===== src/rtl/line_rng_pad_pkg.sv =====
`default_nettype none
// ============================================================================
// Module   : line_rng_pkg
// Brief    : Shared pad-mode encodings, FSM states and half-width helper for
//            the line_rng_pad horizontal window generator.
// Revision : 1.0
// ============================================================================
package line_rng_pkg;

  localparam logic [1:0] PAD_ZERO = 2'd0;
  localparam logic [1:0] PAD_REPL = 2'd1;
  localparam logic [1:0] PAD_MIRR = 2'd2;

  typedef enum logic [3:0] {
    IDLE  = 4'b0001,
    FILL  = 4'b0010,
    RUN   = 4'b0100,
    FLUSH = 4'b1000
  } state_t;

  function automatic int calc_h(input int krnh_sz);
    return (krnh_sz - 1) / 2;
  endfunction

endpackage
`default_nettype wire


===== src/rtl/line_rng_pad_sel.sv =====
`default_nettype none
// ============================================================================
// Module   : line_rng_pad_sel
// Brief    : Per-slot source selection: maps a window slot to the resident
//            shift-register slot that holds its (possibly padded) column.
// Revision : 1.0
// ============================================================================
module line_rng_pad_sel
  import line_rng_pkg::*;
#(
  parameter int KRNH_SZ    = 5,
  parameter int IMG_HW_WTH = 12,
  parameter int SLOT       = 0,
  parameter int SW         = $clog2(KRNH_SZ)
) (
  input  logic [1:0]            i_mode,
  input  logic [IMG_HW_WTH-1:0] i_pos,
  input  logic [IMG_HW_WTH-1:0] i_wid,
  input  logic                  i_wknown,
  output logic [SW-1:0]         o_slot,
  output logic                  o_zero
);

  localparam int c_h  = calc_h(KRNH_SZ);
  localparam int c_sn = IMG_HW_WTH + 3;
  localparam logic signed [c_sn-1:0] c_slot = c_sn'(SLOT);
  localparam logic signed [c_sn-1:0] c_one  = c_sn'(1);
  localparam logic signed [c_sn-1:0] c_zero = '0;

  logic signed [c_sn-1:0] w_pos;
  logic signed [c_sn-1:0] w_col;
  logic signed [c_sn-1:0] w_wm1;
  logic signed [c_sn-1:0] w_slot;
  logic                   w_zero_mode;
  logic                   w_mirr;
  logic [c_sn-SW-1:0]     w_unused_slot_hi;

  // Slot k nominally holds column pos-k; column m lives in slot pos-m.
  assign w_pos       = $signed({3'b000, i_pos});
  assign w_col       = w_pos - c_slot;
  assign w_wm1       = $signed({3'b000, i_wid}) - c_one;
  assign w_zero_mode = (i_mode == PAD_ZERO);
  // Before the line end is known every emitted window implies W>H.
  assign w_mirr      = (i_mode == PAD_MIRR) &&
                       (!i_wknown || (i_wid > IMG_HW_WTH'(c_h)));

  always_comb begin
    o_zero = 1'b0;
    w_slot = c_slot;
    if (w_col < c_zero) begin
      if (w_zero_mode) begin
        o_zero = 1'b1;
      end else if (w_mirr) begin
        w_slot = w_pos + w_col;
      end else begin
        w_slot = w_pos;
      end
    end else if (i_wknown && (w_col > w_wm1)) begin
      if (w_zero_mode) begin
        o_zero = 1'b1;
      end else if (w_mirr) begin
        w_slot = w_pos - (w_wm1 <<< 1) + w_col;
      end else begin
        w_slot = w_pos - w_wm1;
      end
    end
  end

  assign o_slot           = w_slot[SW-1:0];
  assign w_unused_slot_hi = w_slot[c_sn-1:SW];

endmodule
`default_nettype wire


===== src/rtl/line_rng_pad.sv =====
`default_nettype none
// ============================================================================
// Module   : line_rng_pad
// Brief    : Horizontal window generator with runtime border padding; emits
//            one KRNV_SZ x KRNH_SZ window per input pixel of each line.
// Revision : 1.0
// ============================================================================
module line_rng_pad
  import line_rng_pkg::*;
#(
  parameter int DBUF_DW    = 8,
  parameter int KRNV_SZ    = 6,
  parameter int KRNH_SZ    = 5,
  parameter int IMG_HW_WTH = 12
) (
  input  logic                                clk,
  input  logic                                rst_n,
  input  logic [DBUF_DW*KRNV_SZ-1:0]          i_data,
  input  logic                                i_href,
  input  logic                                i_hstr,
  input  logic                                i_hend,
  input  logic                                i_vstr,
  input  logic                                i_vend,
  input  logic [1:0]                          i_pad_mode,
  output logic [DBUF_DW*KRNV_SZ*KRNH_SZ-1:0]  o_data,
  output logic                                o_dvld,
  output logic                                o_hstr,
  output logic                                o_hend,
  output logic                                o_vstr,
  output logic                                o_vend,
  output logic                                o_ovf
);

  localparam int c_h  = calc_h(KRNH_SZ);
  localparam int c_cw = DBUF_DW * KRNV_SZ;
  localparam int c_sw = $clog2(KRNH_SZ);
  localparam int c_fw = $clog2(c_h + 1);
  localparam logic [IMG_HW_WTH-1:0] c_cnt_max    = '1;
  localparam logic [IMG_HW_WTH-1:0] c_one        = IMG_HW_WTH'(1);
  localparam logic [IMG_HW_WTH-1:0] c_pos_h      = IMG_HW_WTH'(c_h);
  localparam logic [c_fw-1:0]       c_flush_last = c_fw'(c_h - 1);

  state_t                       r_state;
  logic [c_cw-1:0]              r_sr     [KRNH_SZ];
  logic [c_cw-1:0]              w_sr_nxt [KRNH_SZ];
  logic [IMG_HW_WTH-1:0]        r_cnt;
  logic [IMG_HW_WTH-1:0]        r_wid;
  logic [c_fw-1:0]              r_fcnt;
  logic [1:0]                   r_mode;
  logic                         r_vstr;
  logic                         r_vend;

  logic [IMG_HW_WTH-1:0]        w_cnt_nxt;
  logic [IMG_HW_WTH-1:0]        w_pos;
  logic                         w_acc;
  logic                         w_start;
  logic                         w_flush;
  logic                         w_shift;
  logic                         w_emit;
  logic                         w_first;
  logic                         w_last;
  logic                         w_wknown;
  logic [c_cw*KRNH_SZ-1:0]      w_win;

  assign w_acc    = i_href && ((r_state == FILL) || (r_state == RUN));
  assign w_start  = i_href && i_hstr && ((r_state == IDLE) || (r_state == FLUSH));
  assign w_flush  = (r_state == FLUSH) && !w_start;
  assign w_shift  = w_acc || w_start || w_flush;
  assign w_wknown = (r_state == FLUSH);

  // Flush cycles count as dummy columns so window x stays at pos-H.
  assign w_cnt_nxt = w_start              ? c_one :
                     (r_cnt == c_cnt_max) ? r_cnt : r_cnt + c_one;
  assign w_pos     = w_cnt_nxt - c_one;
  assign w_emit    = (w_acc || w_flush) && (w_pos >= c_pos_h);
  assign w_first   = (w_pos == c_pos_h);
  assign w_last    = w_flush && (r_fcnt == c_flush_last);

  assign w_sr_nxt[0] = w_flush ? '0 : i_data;

  generate
    for (genvar k = 1; k < KRNH_SZ; k++) begin : g_shift
      assign w_sr_nxt[k] = r_sr[k-1];
    end
  endgenerate

  generate
    for (genvar k = 0; k < KRNH_SZ; k++) begin : g_sel
      logic [c_sw-1:0] w_slot;
      logic            w_zero;

      line_rng_pad_sel #(
        .KRNH_SZ    (KRNH_SZ),
        .IMG_HW_WTH (IMG_HW_WTH),
        .SLOT       (k),
        .SW         (c_sw)
      ) u_sel (
        .i_mode   (r_mode),
        .i_pos    (w_pos),
        .i_wid    (r_wid),
        .i_wknown (w_wknown),
        .o_slot   (w_slot),
        .o_zero   (w_zero)
      );

      assign w_win[k*c_cw +: c_cw] = (w_zero || (int'(w_slot) >= KRNH_SZ)) ?
                                     '0 : w_sr_nxt[w_slot];
    end
  endgenerate

  always_ff @(posedge clk or negedge rst_n) begin
    if (!rst_n) begin
      r_state <= IDLE;
      r_sr    <= '{default: '0};
      r_cnt   <= '0;
      r_wid   <= '0;
      r_fcnt  <= '0;
      r_mode  <= PAD_REPL;
      r_vstr  <= 1'b0;
      r_vend  <= 1'b0;
      o_data  <= '0;
      o_dvld  <= 1'b0;
      o_hstr  <= 1'b0;
      o_hend  <= 1'b0;
      o_vstr  <= 1'b0;
      o_vend  <= 1'b0;
      o_ovf   <= 1'b0;
    end else begin
      o_dvld <= w_emit;
      o_hstr <= w_emit && w_first;
      o_hend <= w_emit && w_last;
      o_vstr <= w_emit && w_first && r_vstr;
      o_vend <= w_emit && w_last && r_vend;
      o_ovf  <= w_start && (r_state == FLUSH);
      if (w_emit) begin
        o_data <= w_win;
      end
      if (w_shift) begin
        r_sr  <= w_sr_nxt;
        r_cnt <= w_cnt_nxt;
      end
      // A new line pre-empts whatever flush is still pending.
      if (w_start) begin
        r_mode <= i_pad_mode;
        r_vstr <= i_vstr;
        r_fcnt <= '0;
        if (i_hend) begin
          r_state <= FLUSH;
          r_wid   <= w_cnt_nxt;
          r_vend  <= i_vend;
        end else begin
          r_state <= FILL;
        end
      end else begin
        case (r_state)
          IDLE: begin
          end
          FILL, RUN: begin
            if (w_acc) begin
              if (i_hend) begin
                r_state <= FLUSH;
                r_wid   <= w_cnt_nxt;
                r_vend  <= i_vend;
                r_fcnt  <= '0;
              end else if (w_first) begin
                r_state <= RUN;
              end
            end
          end
          FLUSH: begin
            r_fcnt <= r_fcnt + c_fw'(1);
            if (r_fcnt == c_flush_last) begin
              r_state <= IDLE;
            end
          end
          default: r_state <= IDLE;
        endcase
      end
    end
  end

endmodule
`default_nettype wire


===== config.mk =====
export PLATFORM = asap7
export DESIGN_NAME = line_rng_pad
export DESIGN_NICKNAME = d
export VERILOG_FILES = /design/src/rtl/line_rng_pad_pkg.sv /design/src/rtl/line_rng_pad_sel.sv /design/src/rtl/line_rng_pad.sv
export SDC_FILE = /design/constraint.sdc
export NUM_CORES = 2
export LEC_CHECK = 0
export BUFFER_PORTS_ARGS = -buffer_cell BUFx2_ASAP7_75t_R
export CAP_MARGIN = 15
export CORE_MARGIN = 2
export CORE_UTILIZATION = 45
export CORNER = TC
export CTS_BUF_LIST = BUFx2_ASAP7_75t_R BUFx4_ASAP7_75t_R BUFx8_ASAP7_75t_R
export DETAILED_ROUTE_END_ITERATION = 6
export GPL_TIMING_DRIVEN = 1
export PLACE_DENSITY = 0.78
export SETUP_SLACK_MARGIN = 15.0
export SYNTH_ARGS = -nofsm -noshare
export SYNTH_HDL_FRONTEND = slang
export SYNTH_SLANG_ARGS = --single-unit

===== constraint.sdc =====
# times in ps, capacitances in fF
create_clock -name clk -period 740 [get_ports clk]
set_input_delay 148 -clock clk [delete_from_list [all_inputs] [get_ports clk]]
set_output_delay 148 -clock clk [all_outputs]
set_load 0.5 [all_outputs]

==> impl_metrics.env <==
export IMPL_drc=0
export IMPL_drive_gt1_share_pct=32.8
export IMPL_relSlewSlack_pct=0.852
export IMPL_num_io_pins=303
export IMPL_holdBufCountCts=0
export IMPL_drt_vias_per_instance=9.08
export IMPL_critPathRequiredTime_ps=827
export IMPL_startpoint_type="register"
export IMPL_peakVddDrop_v=0.00437
export IMPL_p_leak_nw=446
export IMPL_final_area_um2=576
export IMPL_synth_cell_types=47
export IMPL_first_global_vias=38000
export IMPL_hpwlAfterDp_um=11700
export IMPL_synth_warnings=1
export IMPL_vias=45600
export IMPL_grt_total_usage_pct=14.0
export IMPL_clockBufferDepth=3
export IMPL_yosysSeqAreaShare_pct=35.6
export IMPL_cts_sinks=472
export IMPL_setup_slack_ps=20.3
export IMPL_setup_violations=0
export IMPL_worstSetupPathType="register to register"
export IMPL_io_buffers=302
export IMPL_rows=123
export IMPL_hold_viol=0
export IMPL_cts_root_buf="BUFx8"
export IMPL_die_area_um2=1400
export IMPL_status="complete, no violations"
export IMPL_core_um2=1110
export IMPL_hold_start="o_data[68]"
export IMPL_wl_per_cell_um=3.41
export IMPL_max_cap_viol_count=0
export IMPL_r2r_worst_path_cells=17
export IMPL_end_kind="register"
export IMPL_drt_iter0_drc=1619
export IMPL_die_y_um=37.4
export IMPL_synth_avg_cell_area_um2=0.128
export IMPL_synthesis_area_um2=503
export IMPL_grt_overflow_total=0
export IMPL_synthArstFlopShare_pct=100
export IMPL_drv_slew=0
export IMPL_cts_tree="built"
export IMPL_die_w_um=37.4
export IMPL_ys_flop_type="DFFASRHQNx1"
export IMPL_detail_route_antenna_nets=0
export IMPL_arrival_ps=807
export IMPL_cp_max_fo=42
export IMPL_grt_start_max_net_pins=151
export IMPL_antenna_cells=0
export IMPL_gp_congestion=0.629
export IMPL_layout_min_cycle_time_ps=720
export IMPL_clk_pin_slew_ps=16
export IMPL_hold_depth=1
export IMPL_fmax_ghz=1.39
export IMPL_numCtsBuffers=58
export IMPL_final_common_cell="AO21x1"
export IMPL_final_period_utilization_pct=97.3
export IMPL_area_growth_pct=14.4
export IMPL_cts_htree_levels=2
export IMPL_dr_pass1_iters=5
export IMPL_tightest_slew_ps=317
export IMPL_skew_ps=9.56
export IMPL_synth_seq_cells=472
export IMPL_final_cell_mix="AO21x1, INVx1, DFFASRHQNx1, TIEHIx1, BUFx2"
export IMPL_wirelength_um=17100
export IMPL_rsz0062_at_grt="no"
export IMPL_r2r_start="r_cnt[8]"
export IMPL_place_area_um2=560
export IMPL_start_util_pct=45.4
export IMPL_grt_pass1_wl_um=24300
export IMPL_final_nets=4729
export IMPL_crit_start="r_cnt[8]"
export IMPL_pwr_density_cell_nw_per_um2=11000
export IMPL_hp_class="register to register"
export IMPL_pre_cts_ws_ps=-30.2
export IMPL_synthCells=3918
export IMPL_clk_latency_ps=99
final cells by class:
type	instances	area, um2
clock inverters	11	0.744
clock buffers	95	13.6
multi-input cells	2564	273
tie cells	472	20.6
repair buffers	609	57.8
well taps	308	8.98
flip-flops and latches	472	179
inverters	493	21.6
fillers	5623	533
worst paths after layout:
kind / endpoint / slack, ps
max: o_data[123] / 20
min: o_data[68] / 57
max reg2reg: o_data[123] / 20
min reg2reg: o_data[68] / 57
max in group asynchronous: r_sr[152] / 489
min in group asynchronous: o_data[127] / 59
synth_stat cells (63+ instances only):
| cell type | number | area [um2] |
|---|---|---|
| AO21x1 | 589 | 51.5 |
| INVx1 | 493 | 21.6 |
| DFFASRHQNx1 | 472 | 179 |
| BUFx2 | 346 | 25.2 |
| OA21x2 | 252 | 25.7 |
| OR3x1 | 231 | 20.2 |
| OA211x2 | 191 | 22.3 |
| NAND2x1 | 184 | 16.1 |
| AND2x2 | 120 | 10.5 |
| AND4x1 | 109 | 11.1 |
| AND3x1 | 102 | 8.92 |
| AO32x1 | 100 | 11.7 |
| NOR2x1 | 97 | 8.49 |
| AO222x2 | 95 | 16.6 |
| AO221x1 | 83 | 12.1 |
| OAI22x1 | 65 | 9.48 |
| OR2x2 | 63 | 5.51 |
cells by family after synthesis:
family / after synthesis / share of synthesized area, %
adder cells (fa/ha/maj): 7 / 0.212
AO/OA/AOI/OAI: 1527 / 34.4
flip-flops: 472 / 35.6
other: 1 / 0.00870
buffers and inverters: 881 / 10.1
AND/OR/NAND/NOR: 949 / 17.1
XOR/XNOR: 81 / 2.59
routing by layer:
layer  routed length (um)  share of wire [%]  vias up  track usage, %
M5                    776                4.5       25            3.81
M4                   3580                 21      646            6.29
M1                      -                  -    15100               -
M2                   4710                 27    24300            30.8
M6                     24               0.14        5               0
M7                      6              0.035        -          0.0237
M3                   8050                 47     5458            27.9
power by group:
group	switching [mW]	internal [mW]	total (mW)	leakage [nW]
clock	0.294	0.340	0.633	18.3
combinational	2.16	2.08	4.24	346
sequential	0.238	1.21	1.44	81.3
total	2.69	3.63	6.32	446
state kept, by name (all words and copies together), names as in the netlist, 2 cells and up:
name / flops
r_wid: 12
r_state: 4
r_cnt: 12
r_fcnt: 2
r_mode: 2
r_sr: 192
o_data: 240
what timing repair did:
item,CTS,global route
gates resized for setup,0,0
setup buffers,0,4
endpoints found under the setup margin,0,54
through the flow:
stage	TNS [ps]	hold slack, ps	utilization (%)	std cells	power [mW]
floorplan	-1882	55.1	-	4389	4.64
global placement	-2040	56.9	50.5	4911	5.57
detailed placement	-3226	56.9	50.5	4911	5.62
CTS	0	56.5	51.8	5017	6.24
global route	0	50.0	51.9	5024	6.48
finish	0	57.1	51.9	5024	6.32
critical path, cell delays in order, from the launching register on:
cell and delay [ps]:
DFFASRHQNx1 81, OR4x1 57, BUFx3 33, OR2x2 28, AOI211x1 19, BUFx6f 27
BUFx3 27, XNOR2x2 43, AND5x1 29, XOR2x2 34, AND5x1 35, AND5x1 51
OR4x2 34, NAND2x2 20, BUFx10 32, OA211x2 56, AO21x1 23, AO222x2 40
(Power assumes the default switching activity.)
